<file path="src/rtl/pipeline_pkg.sv">
// Shared types and encodings for the pipeline hazard sequencer.
package pipeline_pkg;

    // PC-source mux encodings; 2'b11 is never driven.
    localparam logic [1:0] PCSRC_SEQ    = 2'b00;
    localparam logic [1:0] PCSRC_BRANCH = 2'b01;
    localparam logic [1:0] PCSRC_JUMP   = 2'b10;

    // Register $zero can never carry a real dependency.
    localparam logic [4:0] REG_ZERO = 5'd0;

    // Sequencer state: normal flow, or frozen behind a slow data-memory access.
    typedef enum logic [0:0] {
        RUN      = 1'b0,
        MEM_WAIT = 1'b1
    } hazardState_t;

endpackage

</file>
<file path="src/rtl/hazard_sat_counter.sv">
// Enable-driven event counter that sticks at all-ones instead of wrapping.
module hazard_sat_counter #(
    parameter int CNT_W = 16
) (
    input  logic             clk,
    input  logic             reset,
    input  logic             en,
    output logic [CNT_W-1:0] count
);

    // Count enabled cycles, holding once the maximum value is reached.
    always_ff @(posedge clk) begin
        if (reset) begin
            count <= '0;
        end else if (en && (count != '1)) begin
            count <= count + 1'b1;
        end
    end

endmodule

</file>
<file path="src/rtl/pipeline_hazard_controller.sv">
// Hazard sequencer for the 5-stage pipeline: load-use stalls, MEM-stage
// redirects and data-memory freezes with a bounded wait, plus statistics.
module pipeline_hazard_controller
    import pipeline_pkg::*;
#(
    parameter int CNT_W    = 16,
    parameter int MAX_WAIT = 15,   // at least 1
    parameter int WAIT_W   = 4     // 2**WAIT_W must exceed MAX_WAIT
) (
    input  logic             clk,
    input  logic             reset,
    input  logic [4:0]       id_rs,
    input  logic [4:0]       id_rt,
    input  logic             id_uses_rt,
    input  logic [4:0]       idex_rt,
    input  logic             idex_mem_read,
    input  logic             exmem_zero,
    input  logic             exmem_branch_eq,
    input  logic             exmem_branch_ne,
    input  logic             exmem_jump,
    input  logic             exmem_mem_read,
    input  logic             exmem_mem_write,
    input  logic             dmem_ready,
    output logic             pc_write,
    output logic [1:0]       pc_src,
    output logic             ifid_write,
    output logic             ifid_flush,
    output logic             idex_flush,
    output logic             exmem_flush,
    output logic             pipe_hold,
    output logic             mem_timeout,
    output logic [CNT_W-1:0] stall_cycles,
    output logic [CNT_W-1:0] flush_events
);

    hazardState_t      stateReg, stateNext;
    logic [WAIT_W-1:0] waitCntReg, waitCntNext;
    logic              forceReleaseReg, forceReleaseNext;
    logic              memTimeoutReg, memTimeoutNext;

    logic memBusyRaw, memBusy, taken, redirect, loadUse;
    logic redirectTaken;

    logic [1:0]       cntEn;
    logic [CNT_W-1:0] cntVal [2];

    // Hazard detection terms; a forced release masks the busy condition for one cycle.
    always_comb begin
        memBusyRaw = (exmem_mem_read | exmem_mem_write) & ~dmem_ready;
        memBusy    = memBusyRaw & ~forceReleaseReg;
        taken      = (exmem_branch_eq & exmem_zero) | (exmem_branch_ne & ~exmem_zero);
        redirect   = taken | exmem_jump;
        loadUse    = idex_mem_read && (idex_rt != REG_ZERO) &&
                     ((idex_rt == id_rs) || (id_uses_rt && (idex_rt == id_rt)));
    end

    // Next-state logic: track consecutive busy cycles and arm the forced release.
    always_comb begin
        stateNext        = stateReg;
        waitCntNext      = waitCntReg;
        forceReleaseNext = 1'b0;
        memTimeoutNext   = memTimeoutReg | forceReleaseReg;
        case (stateReg)
            RUN: begin
                waitCntNext = '0;
                if (memBusy) begin
                    stateNext        = MEM_WAIT;
                    waitCntNext      = WAIT_W'(1);
                    forceReleaseNext = (MAX_WAIT == 1);
                end
            end
            MEM_WAIT: begin
                if (memBusy) begin
                    waitCntNext      = waitCntReg + 1'b1;
                    forceReleaseNext = (waitCntReg == WAIT_W'(MAX_WAIT - 1));
                end else begin
                    // Ready (or forced release): this cycle already follows RUN rules.
                    stateNext   = RUN;
                    waitCntNext = '0;
                end
            end
            default: begin
                stateNext   = RUN;
                waitCntNext = '0;
            end
        endcase
    end

    // Mealy pipeline controls, highest-priority hazard first.
    always_comb begin
        pc_write      = 1'b1;
        ifid_write    = 1'b1;
        pc_src        = PCSRC_SEQ;
        ifid_flush    = 1'b0;
        idex_flush    = 1'b0;
        exmem_flush   = 1'b0;
        pipe_hold     = 1'b0;
        redirectTaken = 1'b0;
        if (!reset) begin
            if (memBusy) begin
                pc_write   = 1'b0;
                ifid_write = 1'b0;
                pipe_hold  = 1'b1;
            end else if (redirect) begin
                // The ID instruction gets flushed, so any load-use there is moot.
                redirectTaken = 1'b1;
                pc_src        = exmem_jump ? PCSRC_JUMP : PCSRC_BRANCH;
                ifid_flush    = 1'b1;
                idex_flush    = 1'b1;
                exmem_flush   = 1'b1;
            end else if (loadUse) begin
                pc_write   = 1'b0;
                ifid_write = 1'b0;
                idex_flush = 1'b1;
            end
        end
    end

    // State, wait counter and sticky timeout register.
    always_ff @(posedge clk) begin
        if (reset) begin
            stateReg        <= RUN;
            waitCntReg      <= '0;
            forceReleaseReg <= 1'b0;
            memTimeoutReg   <= 1'b0;
        end else begin
            stateReg        <= stateNext;
            waitCntReg      <= waitCntNext;
            forceReleaseReg <= forceReleaseNext;
            memTimeoutReg   <= memTimeoutNext;
        end
    end

    assign mem_timeout = memTimeoutReg;

    // Statistics: index 0 counts stalled-PC cycles, index 1 counts redirects.
    assign cntEn[0] = ~pc_write;
    assign cntEn[1] = redirectTaken;

    generate
        for (genvar gi = 0; gi < 2; gi++) begin : gen_stat
            hazard_sat_counter #(
                .CNT_W (CNT_W)
            ) u_cnt (
                .clk   (clk),
                .reset (reset),
                .en    (cntEn[gi]),
                .count (cntVal[gi])
            );
        end
    endgenerate

    assign stall_cycles = cntVal[0];
    assign flush_events = cntVal[1];

endmodule

</file>
<file path="config.mk">
export PLATFORM = ihp-sg13g2
export DESIGN_NAME = pipeline_hazard_controller
export DESIGN_NICKNAME = d
export VERILOG_FILES = /design/src/rtl/pipeline_pkg.sv /design/src/rtl/hazard_sat_counter.sv /design/src/rtl/pipeline_hazard_controller.sv
export SDC_FILE = /design/constraint.sdc
export NUM_CORES = 1
export LEC_CHECK = 0
export ABC_AREA = 0
export BUFFER_PORTS_ARGS = -buffer_cell sg13g2_buf_2
export CORE_MARGIN = 22
export CORE_UTILIZATION = 50
export DETAILED_ROUTE_END_ITERATION = 7
export PLACE_DENSITY = 0.85
export SLEW_MARGIN = 10
export SYNTH_ARGS = -nofsm -noshare
export SYNTH_HDL_FRONTEND = slang
export SYNTH_SLANG_ARGS = --single-unit
</file>
<file path="constraint.sdc">
create_clock -name clk -period 2.99 [get_ports clk]
set_input_delay 0.1495 -clock clk [delete_from_list [all_inputs] [get_ports clk]]
set_output_delay 0.1495 -clock clk [all_outputs]
set_load 0.02 [all_outputs]
</file>
---- Word level (Yosys, flattened, before mapping) ----
Index checks and enable logic that the tools add are counted.
cells by class
  reductions and logical operators ........ 7
  equal/unequal tests ..................... 5
  bitwise logic cells ..................... 13
  $add $sub $neg .......................... 3
  mux-type cells .......................... 22
operator list
  cell                                                              number
  16-bit by 1-bit adder with 16-bit output (second input constant)  2
  16-bit inequality test (second input constant)                    2
  1-bit 2-to-1 mux                                                  15
  5-bit equality test                                               2
  2-bit 2-to-1 mux                                                  4
  4-bit one-hot mux with 2 select lines                             1
  1-bit logical AND                                                 5
  1-bit NOT                                                         5
  5-bit nonzero test                                                1
  4-bit by 1-bit adder with 4-bit output (second input constant)    1
  1-bit AND                                                         4
  4-bit equality test (second input constant)                       1
  4-bit 2-to-1 mux                                                  1
  1-bit bitwise OR                                                  4
  1-bit one-hot mux with 2 select lines                             1
  1-bit logical OR                                                  1
storage, ports and cells
  flip-flop bits (word level) ............. 39
  logic and storage cells ................. 56
  bits of input ports ..................... 26
  output and inout port bits .............. 41

---- Logic depth before layout (Yosys ltp) ----
Gate-level depths: netlist of run 1.
  depth in word-level cells ............... 10
  depth in mapped cells ................... 8
  mapped depth without buffers ............ 6

---- Hierarchy ----
Synthesis of run 1 repeated with hierarchy kept, for this count alone.
second synthesis, totals
  cells, all modules ...................... 250
  area, all modules ....................... 4049.7 um^2
by module, submodules not included
  module                      times used  cells each  sequential area each (um^2)  area each (um^2)
  hazard_sat_counter          2           96          783.8                        1571.3
  pipeline_hazard_controller  1           58          342.9                        907.2

---- Least setup slack after synthesis of run 1 ----
OpenSTA, ideal clock, no wires.
  path type ............................... register to register
  start ................................... register gen_stat[0].u_cnt.count[9]
  end ..................................... register gen_stat[0].u_cnt.count[6]
  path buffers ............................ 1
  clock period less this slack ............ 1333 ps
  stages on the path, launching flop included .. 8
  setup slack ............................. 1657 ps
  data arrival time ....................... 1215 ps
  setup time .............................. 118 ps
  data required time ...................... 2872 ps
  path through ............................ dfrbpq_1 > and4_1 > nand4_1 > or4_1 > buf_4 > nor2b_1 > and3_1 > mux2_1
between the ends
  cells in the longest elaborated chain, start to end .. 2
ends and longest elaborated chain
  element                 line                      source
  from (decl)             hazard_sat_counter.sv:8   output logic [CNT_W-1:0] count
  from (signal assigned)  hazard_sat_counter.sv:16  count <= count + 1'b1;
  16-bit inequality test  hazard_sat_counter.sv:15  end else if (en && (count != '1)) begin
  1-bit logical AND       hazard_sat_counter.sv:15
Every way passes these cells.
A chain may end at the register's enable or synchronous reset.

---- Worst setup path after layout of run 1 ----
  start ................................... register gen_stat[0].u_cnt.count[3]
  end ..................................... register gen_stat[0].u_cnt.count[10]
between the ends
  cells in the longest elaborated chain, start to end .. 2
  elaborated cells between the ends (all ways) .. 3
  classes of those cells .................. add/sub (1); eq/ne (1); reduce/logical (1)
ends and longest elaborated chain
  element
  parallel branches: the longest is 2 deep, another holds 16-bit by 1-bit adder with 16-bit output
Parallel ways; which one is timed is not known.

==> results_dict.tcl, run 1 <==
set metrics [dict create \
    synth_top_area_share_pct 48.4 \
    metal3_usage_pct 8.02 \
    clockPowerShare_pct 22.5 \
    drv_cap 0 \
    grt_max_degree 9 \
    cts_hold_buffers 0 \
    ys_ff_latch 39 \
    arrival_ps 1740 \
    switching_share_pct 15.8 \
    diodes 0 \
    gp_congestion 0.567 \
    grt_pass1_vias 1834 \
    gr-usage-metal2_pct 17.8 \
    core_area_um2 7680 \
    drc_errors 0 \
    grt.total_usage_pct 6.14 \
    fin_util_pct 64.1 \
    syn_inst 245 \
    ys_warn_count 1 \
    seqPwrFrac_pct 70.8 \
    maxSlewViolCount 0 \
    path_max_fanout 8 \
    cts_buffers 9 \
    synth_top_area_cell "dfrbpq_1" \
    comb_power_share_pct 6.7 \
    required_ps 3090 \
    synth.cell_area_um2 3950 \
    placed_cells 346 \
    path_clk_slew_ps 40 \
    antenna_found_initial 0 \
    clkLatencyLatePin_ps 220 \
    seq_area_frac_synth_pct 48.4 \
    yosys-top-cells-area "dfrbpq_1 48%, xor2_1 7.7%, nor2_1 6.3%" \
    final_cell_count_no_fill 356 \
    total_power_mw 1.01 \
    routed_wl_um 7820 \
    drv_fanout 0 \
    skew_ps 2.42 \
    die_area_um2 17600 \
    root_buffer "buf_4" \
    row_count 23 \
    hpwl_um 6430 \
    setup_viol 0 \
    htree_levels 3 \
    finalSetupTns_ps 0 \
    antenna_left 0 \
    yosysUniqueCellTypes 29 \
    end_kind "register" \
    top_usage_layer "Metal2" \
    start_util_pct 51.4 \
    rsz0062_at_grt "false" \
    fin_crit_sh_pct 55.0 \
    cts_resized 0 \
    status "finished clean" \
    port_buffers 66 \
    max_freq_mhz 608 \
    grt_remaining_overflow 0 \
    via_per_inst 5.35 \
    drt_iter0_drc 124 \
    cts_tree "done" \
    drtPass1Iterations 4 \
    criticalPathCategory "reg2reg" \
    synth.avg_cell_area_um2 16.1 \
    layout-drive-gt1-share_pct 21.6 \
    power_density_nw_per_um2 205 \
    worstSetupStartpointType "register" \
    vias 1906 \
    cts_buffer_depth 2 \
    grt_pass1_wl_um 11900 \
    dieHeight_um 133 \
    hold_violations 0 \
    p_switching_mw 0.160 \
    hold_path_class "in2reg" \
    nets 383 \
    clock_sinks 39 \
    areaGrowthSynthToFinish_pct 24.7 \
    leakagePower_nw 189 \
    relSlewSlack_pct 79.3 \
    tap_cells 0 \
    ir_drop_uv 1690 \
    cts_setup_buffers 0 \
    wl_per_cell_um 22.0 \
    whs_ps 109 \
    die_x_um 133 \
    finalCriticalPeriod_ps 1640 \
    io_pins 67 \
    tightest_slew_ps 520 \
    grt_use_metal4_pct 0 \
    power.internal_mw 0.849 \
]
==> cells by family (layout without fill, tap and decap cells) <==
| family | after synthesis | in the layout | share of synthesized area (%) |
|---|---|---|---|
| buffers and inverters | 29 | 102 | 4.83 |
| xor gates and xnor gates | 27 | 27 | 9.93 |
| AOI/OAI and AO/OA | 26 | 26 | 6.85 |
| DFF | 39 | 39 | 48.4 |
| other | 1 | 39 | 0.184 |
| muxes | 6 | 6 | 2.76 |
| and+or+nand+nor | 117 | 117 | 27.0 |
==> cell usage in the layout, fill, tap and decap left out, drive strengths merged, types with 2 or more instances in the layout <==
| cell type | n |
|---|---|
| a21o | 6 |
| a21oi | 13 |
| a221oi | 2 |
| and2 | 8 |
| and3 | 2 |
| and4 | 8 |
| buf | 83 |
| dfrbpq | 39 |
| inv | 19 |
| mux2 | 6 |
| nand2 | 17 |
| nand3 | 16 |
| nand4 | 10 |
| nor2 | 35 |
| nor2b | 7 |
| nor3 | 5 |
| nor4 | 6 |
| o21ai | 4 |
| tiehi | 39 |
| xnor2 | 6 |
| xor2 | 21 |
==> per-stage QoR <==
stage	setup slack [ps]	area, µm²
after global placement	1400	4790
final	1350	4920
after CTS	1320	4920
after global routing	1180	4920
after detailed placement	1290	4790
after floorplan	1660	4220
==> worst max-delay path, stage by stage (launching register included) <==
cell      delay [ps]
dfrbpq_1         230
nand4_1          250
nor4_1           290
nand4_1          170
o21ai_1          330
nand3_1          160
a21oi_1          100
==> synth_stat cells (all sizes together) <==
library cell,number
a22oi,1
nand3,16
a221oi,2
nand4,10
xnor2,6
xor2,21
nand2,17
a21oi,13
and3,2
nand2b,1
or2,1
and2,8
nor2,35
o21ai,4
nor4,6
nor2b,7
tiehi,1
a21o,6
and4,8
buf,11
mux2,6
inv,18
dfrbpq,39
nor3,5
or4,1
==> sequential cells by signal (all words and copies together) (netlist names) <==
name and flops:
mem_timeout 1, gen_stat.u_cnt.count 32, waitCntReg 4, forceReleaseReg 1
stateReg 1
==> power by group through the flow <==
stage          clock network [mW]  logic (mW)  registers, mW
5_1_grt                     0.250      0.0749          0.714
3_3_place_gp                    0      0.0648          0.723
2_1_floorplan                   0      0.0375          0.724
6_report                    0.227      0.0677          0.714
3_5_place_dp                    0      0.0668          0.723
4_1_cts                     0.233      0.0672          0.714
==> routing by layer <==
| metal | routed length [µm] | share of wire, % | vias to the layer above |
|---|---|---|---|
| Metal2 | 4800 | 61 | 833 |
| Metal3 | 2940 | 38 | 29 |
| Metal4 | 84 | 1.1 | 0 |
| Metal1 | - | - | 1044 |
| Metal5 | 0 | 0 | - |
==> area by class of cell <==
type | count | area [µm²]
fillers | 425 | 2760
flip-flops and latches | 39 | 1910
multi-input cells | 176 | 1840
repair buffers | 74 | 657
tie cells | 39 | 283
clock buffers | 9 | 131
inverters | 18 | 98.0
clock inverters | 1 | 5.44
==> path summary, 6_finish.rpt <==
kind	from	end	slack, ps	cells after the start
min reg2reg	mem_timeout	mem_timeout	300	2
min	reset	stateReg	110	2
max reg2reg	gen_stat[0].u_cnt.count[3]	gen_stat[0].u_cnt.count[10]	1350	6
max	gen_stat[0].u_cnt.count[3]	gen_stat[0].u_cnt.count[10]	1350	6
Power figures use the tool's default switching activity.
==> run 2: changes to the inputs <==
--- a/config.mk
+++ b/config.mk
@@ -8,9 +8,9 @@
 export ABC_AREA = 0
 export BUFFER_PORTS_ARGS = -buffer_cell sg13g2_buf_2
 export CORE_MARGIN = 22
-export CORE_UTILIZATION = 50
+export CORE_UTILIZATION = 48
 export DETAILED_ROUTE_END_ITERATION = 7
-export PLACE_DENSITY = 0.85
+export PLACE_DENSITY = 0.86
 export SLEW_MARGIN = 10
 export SYNTH_ARGS = -nofsm -noshare
 export SYNTH_HDL_FRONTEND = slang
==> constraint.sdc (replaced) <==
create_clock -name clk -period 1.41 [get_ports clk]
set_input_delay 0.0705 -clock clk [delete_from_list [all_inputs] [get_ports clk]]
set_output_delay 0.0705 -clock clk [all_outputs]
set_load 0.02 [all_outputs]
==> results_dict.tcl, run 2 (same netlist as run 1, synthesis figures left out) <==
set metrics [dict create \
    status "finished clean" \
    htree_levels 3 \
    required_ps 1510 \
    drtPass1Iterations 4 \
    core_area_um2 7850 \
    placed_cells 360 \
    grt_remaining_overflow 0 \
    hold_violations 0 \
    mostFrequentLayoutCells "68 x buf_2, 39 x dfrbpq_1, 39 x tiehi, 34 x nor2_1" \
    diodes 0 \
    fin_crit_sh_pct 93.8 \
    row_count 23 \
    nets 398 \
    dieHeight_um 135 \
    clkLatencyLatePin_ps 220 \
    maxSlewViolCount 0 \
    die_area_um2 18100 \
    gp_congestion 0.567 \
    leakagePower_nw 198 \
    criticalPathCategory "reg2reg" \
    antenna_found_initial 0 \
    largest_reg_flops 32 \
    antenna_left 0 \
    hold_path_class "in2reg" \
    areaGrowthSynthToFinish_pct 27.9 \
    drv_fanout 0 \
    grt_pass1_vias 2023 \
    whs_ps 25.0 \
    arrival_ps 1420 \
    tap_cells 0 \
    rsz0062_at_grt "false" \
    final_cell_count_no_fill 371 \
    io_pins 67 \
    path_clk_slew_ps 40 \
    via_per_inst 5.28 \
    crit_start "gen_stat[1].u_cnt.count[2]" \
    largestRegisters "gen_stat.u_cnt.count: 32 flops, waitCntReg: 4 flops" \
    relSlewSlack_pct 91.7 \
    max_freq_mhz 756 \
    cpLargestDelayFamily "simple AND/OR/NAND/NOR gates" \
    routed_wl_um 8230 \
    layout-drive-gt1-share_pct 21.8 \
    skew_ps 3.22 \
    drc_errors 0 \
    cts_buffers 9 \
    hpwl_um 6890 \
    mostFrequentLayoutCell "buf_2" \
    end_kind "register" \
    ir_drop_uv 4240 \
    clock_sinks 39 \
    tightest_slew_ps 209 \
    path_max_fanout 5 \
    grt_pass1_wl_um 12700 \
    r2r-start "gen_stat[1].u_cnt.count[2]" \
    port_buffers 66 \
    drt_iter0_drc 88 \
    worstSetupStartpointType "register" \
    die_x_um 135 \
    path_buf_inv 2 \
    root_buffer "buf_4" \
    finalCriticalPeriod_ps 1320 \
    regMostFlops "gen_stat.u_cnt.count" \
    cts_hold_buffers 0 \
    setup_viol 0 \
    wl_per_cell_um 22.2 \
    cts_tree "done" \
    vias 1959 \
    hold_start "reset" \
    cts_buffer_depth 2 \
    grt_max_degree 9 \
    grt.total_usage_pct 6.40 \
    power_density_nw_per_um2 424 \
    drv_cap 0 \
    max_stage_delay_ps 240 \
    start_util_pct 50.3 \
    cpMaxStageDelayCell "and4_2" \
    crit_chain "and4_2 -> nand4_1 -> buf_2 -> nor4_2 -> buf_1 -> nand2_1 -> xor2_1 -> nor2_1" \
]
## run 2: cell count changes in the layout (fill, tap and decap cells not counted)
| cell | before | now |
|---|---|---|
| nor4_1 | 5 | 4 |
| and4_1 | 8 | 7 |
| nor4_2 | 1 | 2 |
| buf_1 | 8 | 21 |
| and4_2 | 0 | 1 |
| buf_2 | 66 | 68 |
## run 2: power breakdown
part / switching [mW] / internal (mW)
combinational: 0.0940 / 0.0617
sequential: 0.00387 / 1.51
clock: 0.236 / 0.236
## run 2: worst paths after layout
check                                              endpoint  slack, ps  depth (start not counted)
worst max-delay path            gen_stat[1].u_cnt.count[12]         90                          8
worst min-delay path             gen_stat[0].u_cnt.count[5]         30                          2
worst max register to register  gen_stat[1].u_cnt.count[12]         90                          8
worst min register to register              forceReleaseReg        310                          2
## run 2: metal layers
| metal | GRT usage (%) | wire, µm |
|---|---|---|
| Metal5 | 0 | 0 |
| Metal4 | 0 | 199 |
| Metal3 | 9.32 | 3410 |
| Metal2 | 17.3 | 4620 |
## run 2: final cells by class
type                    instances  area (µm²)
clock buffers                   9         131
clock inverters                 1        5.44
fillers                       402        2800
inverters                      18        98.0
multi-input cells             176        1850
flip-flops and latches         39        1910
tie cells                      39         283
repair buffers                 89         769
## run 2: what timing repair did
action	CTS	global route
endpoints found under the setup margin	0	10
setup buffers	0	1
gates resized for setup	0	2
endpoints found under the hold margin	0	0
## run 2: worst register-to-register path: cells and delay by family (launching register included)
kind | cells | stage delay [ps]
flops | 1 | 220
simple gates | 5 | 630
xor+xnor | 1 | 100
buf+inv | 2 | 250
## run 2: per-stage QoR
stage	utilization, %	worst slack (ps)	area, µm²	setup TNS [ps]	power, mW
after floorplan	-	77.2	4220	0	1.62
after global placement	62.3	20.4	4890	0	1.68
after detailed placement	62.3	-32.5	4890	-84.5	1.68
after CTS	64.1	8.23	5030	0	2.15
after global routing	64.3	11.6	5050	0	2.20
final	64.3	87.8	5050	0	2.14
==> run 3: changes to the inputs <==
--- a/config.mk
+++ b/config.mk
@@ -7,6 +7,7 @@
 export LEC_CHECK = 0
 export ABC_AREA = 0
 export BUFFER_PORTS_ARGS = -buffer_cell sg13g2_buf_2
+export CORE_ASPECT_RATIO = 1.2
 export CORE_MARGIN = 22
 export CORE_UTILIZATION = 48
 export DETAILED_ROUTE_END_ITERATION = 7
==> results_dict.tcl, run 3 (same netlist as run 1, synthesis figures left out) <==
set metrics [dict create \
    antenna_found_initial 0 \
    max_stage_delay_ps 230 \
    core_area_um2 8110 \
    path_buf_inv 2 \
    diodes 0 \
    start_util_pct 48.6 \
    tightest_slew_ps 196 \
    nets 401 \
    p_switching_mw 0.342 \
    finalCriticalPeriod_ps 1320 \
    regMostFlops "gen_stat.u_cnt.count" \
    drtPass1Iterations 4 \
    port_buffers 66 \
    wl_metal2_um 4600 \
    worstRegToRegCells 7 \
    top_usage_layer "Metal2" \
    ir_drop_uv 4340 \
    antenna_left 0 \
    clkLatencyLatePin_ps 220 \
    r2r_slack_ps 90 \
    die_x_um 127 \
    areaGrowthSynthToFinish_pct 28.8 \
    grt.total_usage_pct 6.34 \
    fin_util_pct 62.6 \
    path_depth 7 \
    path_clk_slew_ps 40 \
    hold_violations 0 \
    critPathCapture "gen_stat[1].u_cnt.count[14]" \
    mostFrequentLayoutCell "buf_2" \
    r2r-end "gen_stat[1].u_cnt.count[14]" \
    relSlewSlack_pct 92.2 \
    wl_per_cell_um 21.9 \
    htree_levels 3 \
    largest_reg_flops 32 \
    maxSlewViolCount 0 \
    routed_wl_um 8180 \
    setup_viol 0 \
    cts_buffer_depth 2 \
    leakagePower_nw 212 \
    layout-drive-gt1-share_pct 22.2 \
    gp_congestion 0.546 \
    via_per_inst 5.28 \
    r2r-start "gen_stat[1].u_cnt.count[2]" \
    cts_tree "done" \
    grt_use_metal4_pct 0 \
    rsz0062_at_grt "false" \
    comb_power_share_pct 7.3 \
    clock_sinks 39 \
    power_density_nw_per_um2 423 \
    grt_pass1_vias 1928 \
    hold_path_class "in2reg" \
    root_buffer "buf_4" \
    fin_crit_sh_pct 93.8 \
    metal3_usage_pct 8.48 \
    power.internal_mw 1.81 \
    gr-usage-metal2_pct 18.3 \
    mostFrequentLayoutCells "70 x buf_2, 39 x tiehi, 38 x dfrbpq_1, 34 x nor2_1" \
    wl_metal3_um 3300 \
    required_ps 1500 \
    path_max_fanout 5 \
    grt_max_degree 9 \
    criticalPathCategory "reg2reg" \
    row_count 26 \
    drc_errors 0 \
    cpMaxStageDelayCell "dfrbpq_1" \
    whs_ps 220 \
    grt_pass1_wl_um 12500 \
    max_freq_mhz 756 \
    largestRegisters "gen_stat.u_cnt.count: 32 flops, waitCntReg: 4 flops" \
    crit_start "gen_stat[1].u_cnt.count[2]" \
    seqPwrFrac_pct 70.3 \
    hpwl_um 6600 \
    worstSetupStartpointType "register" \
    grt_remaining_overflow 0 \
    clockPowerShare_pct 22.4 \
    end_kind "register" \
    wl_metal4_um 270 \
    cpLargestDelayFamily "simple AND/OR/NAND/NOR gates" \
    vias 1974 \
    status "finished clean" \
    arrival_ps 1420 \
    cts_buffers 9 \
    skew_ps 6.60 \
    die_area_um2 18200 \
    drt_iter0_drc 190 \
    drv_cap 0 \
    drv_fanout 0 \
    switching_share_pct 15.9 \
    io_pins 67 \
    dieHeight_um 143 \
    crit_chain "and4_1 -> nand4_1 -> buf_1 -> nor4_1 -> buf_1 -> and4_1 -> nor3_1" \
    tap_cells 0 \
]
[run 3: cell count changes in the layout (fill, tap and decap cells not counted)]
cell | previous run | this run
and4_1 | 7 | 8
dlygate4sd3_1 | 0 | 1
buf_2 | 68 | 70
dfrbpq_1 | 39 | 38
and4_2 | 1 | 0
dfrbpq_2 | 0 | 1
[run 3: worst min-delay path by stage]
stage | startpoint | endpoint | slack, ps | cells past startpoint
finish | dmem_ready | stateReg | 220 | 5
global route | dmem_ready | stateReg | 230 | 5
CTS | dmem_ready | stateReg | 210 | 5
detailed placement | reset | gen_stat[0].u_cnt.count[0] | 240 | 2
global placement | reset | gen_stat[0].u_cnt.count[0] | 240 | 2
floorplan | exmem_jump | pc_src[0] | 200 | 1
[run 3: power by group through the flow]
| stage | Clock (mW) | Sequential [mW] | Combinational (mW) |
|---|---|---|---|
| floorplan | 0 | 1.54 | 0.0795 |
| global placement | 0 | 1.53 | 0.149 |
| detailed placement | 0 | 1.53 | 0.152 |
| CTS | 0.497 | 1.51 | 0.155 |
| global route | 0.538 | 1.51 | 0.173 |
| finish | 0.481 | 1.51 | 0.156 |
[run 3: worst reg2reg max path, stage delays in order, from the launching register on]
cell      delay, ps
dfrbpq_1        230
and4_1          200
nand4_1         200
buf_1           120
nor4_1          100
buf_1           150
and4_1          180
nor3_1           30
[run 3: through the flow]
step	area [µm²]	cells	power [mW]	setup TNS [ps]	setup slack, ps
after floorplan	4220	283	1.62	0	77.2
after global placement	4900	361	1.68	0	98.0
after detailed placement	4900	361	1.68	-12.4	-12.4
after CTS	5050	372	2.16	0	41.8
after global routing	5080	374	2.22	0	5.54
final	5080	374	2.15	0	87.4
[run 3: cell type report]
type	count	area, µm²
repair buffers	92	804
clock inverters	1	5.44
clock buffers	9	131
fillers	428	3030
flip-flops and latches	39	1910
tie cells	39	283
multi-input cells	176	1850
inverters	18	98.0
[run 3: routing by layer]
metal,share of wire (%),up-vias
Metal1,-,1081
Metal2,56,849
Metal3,40,44
Metal4,3.3,0
Metal5,0,-
[run 3: what timing repair did]
action / 4_1_cts / 5_1_grt
gates resized for setup: 0 / 3
setup buffers: 0 / 2
endpoints found under the hold margin: 1 / 0
hold buffers: 1 / 0
setup endpoints to repair: 0 / 11
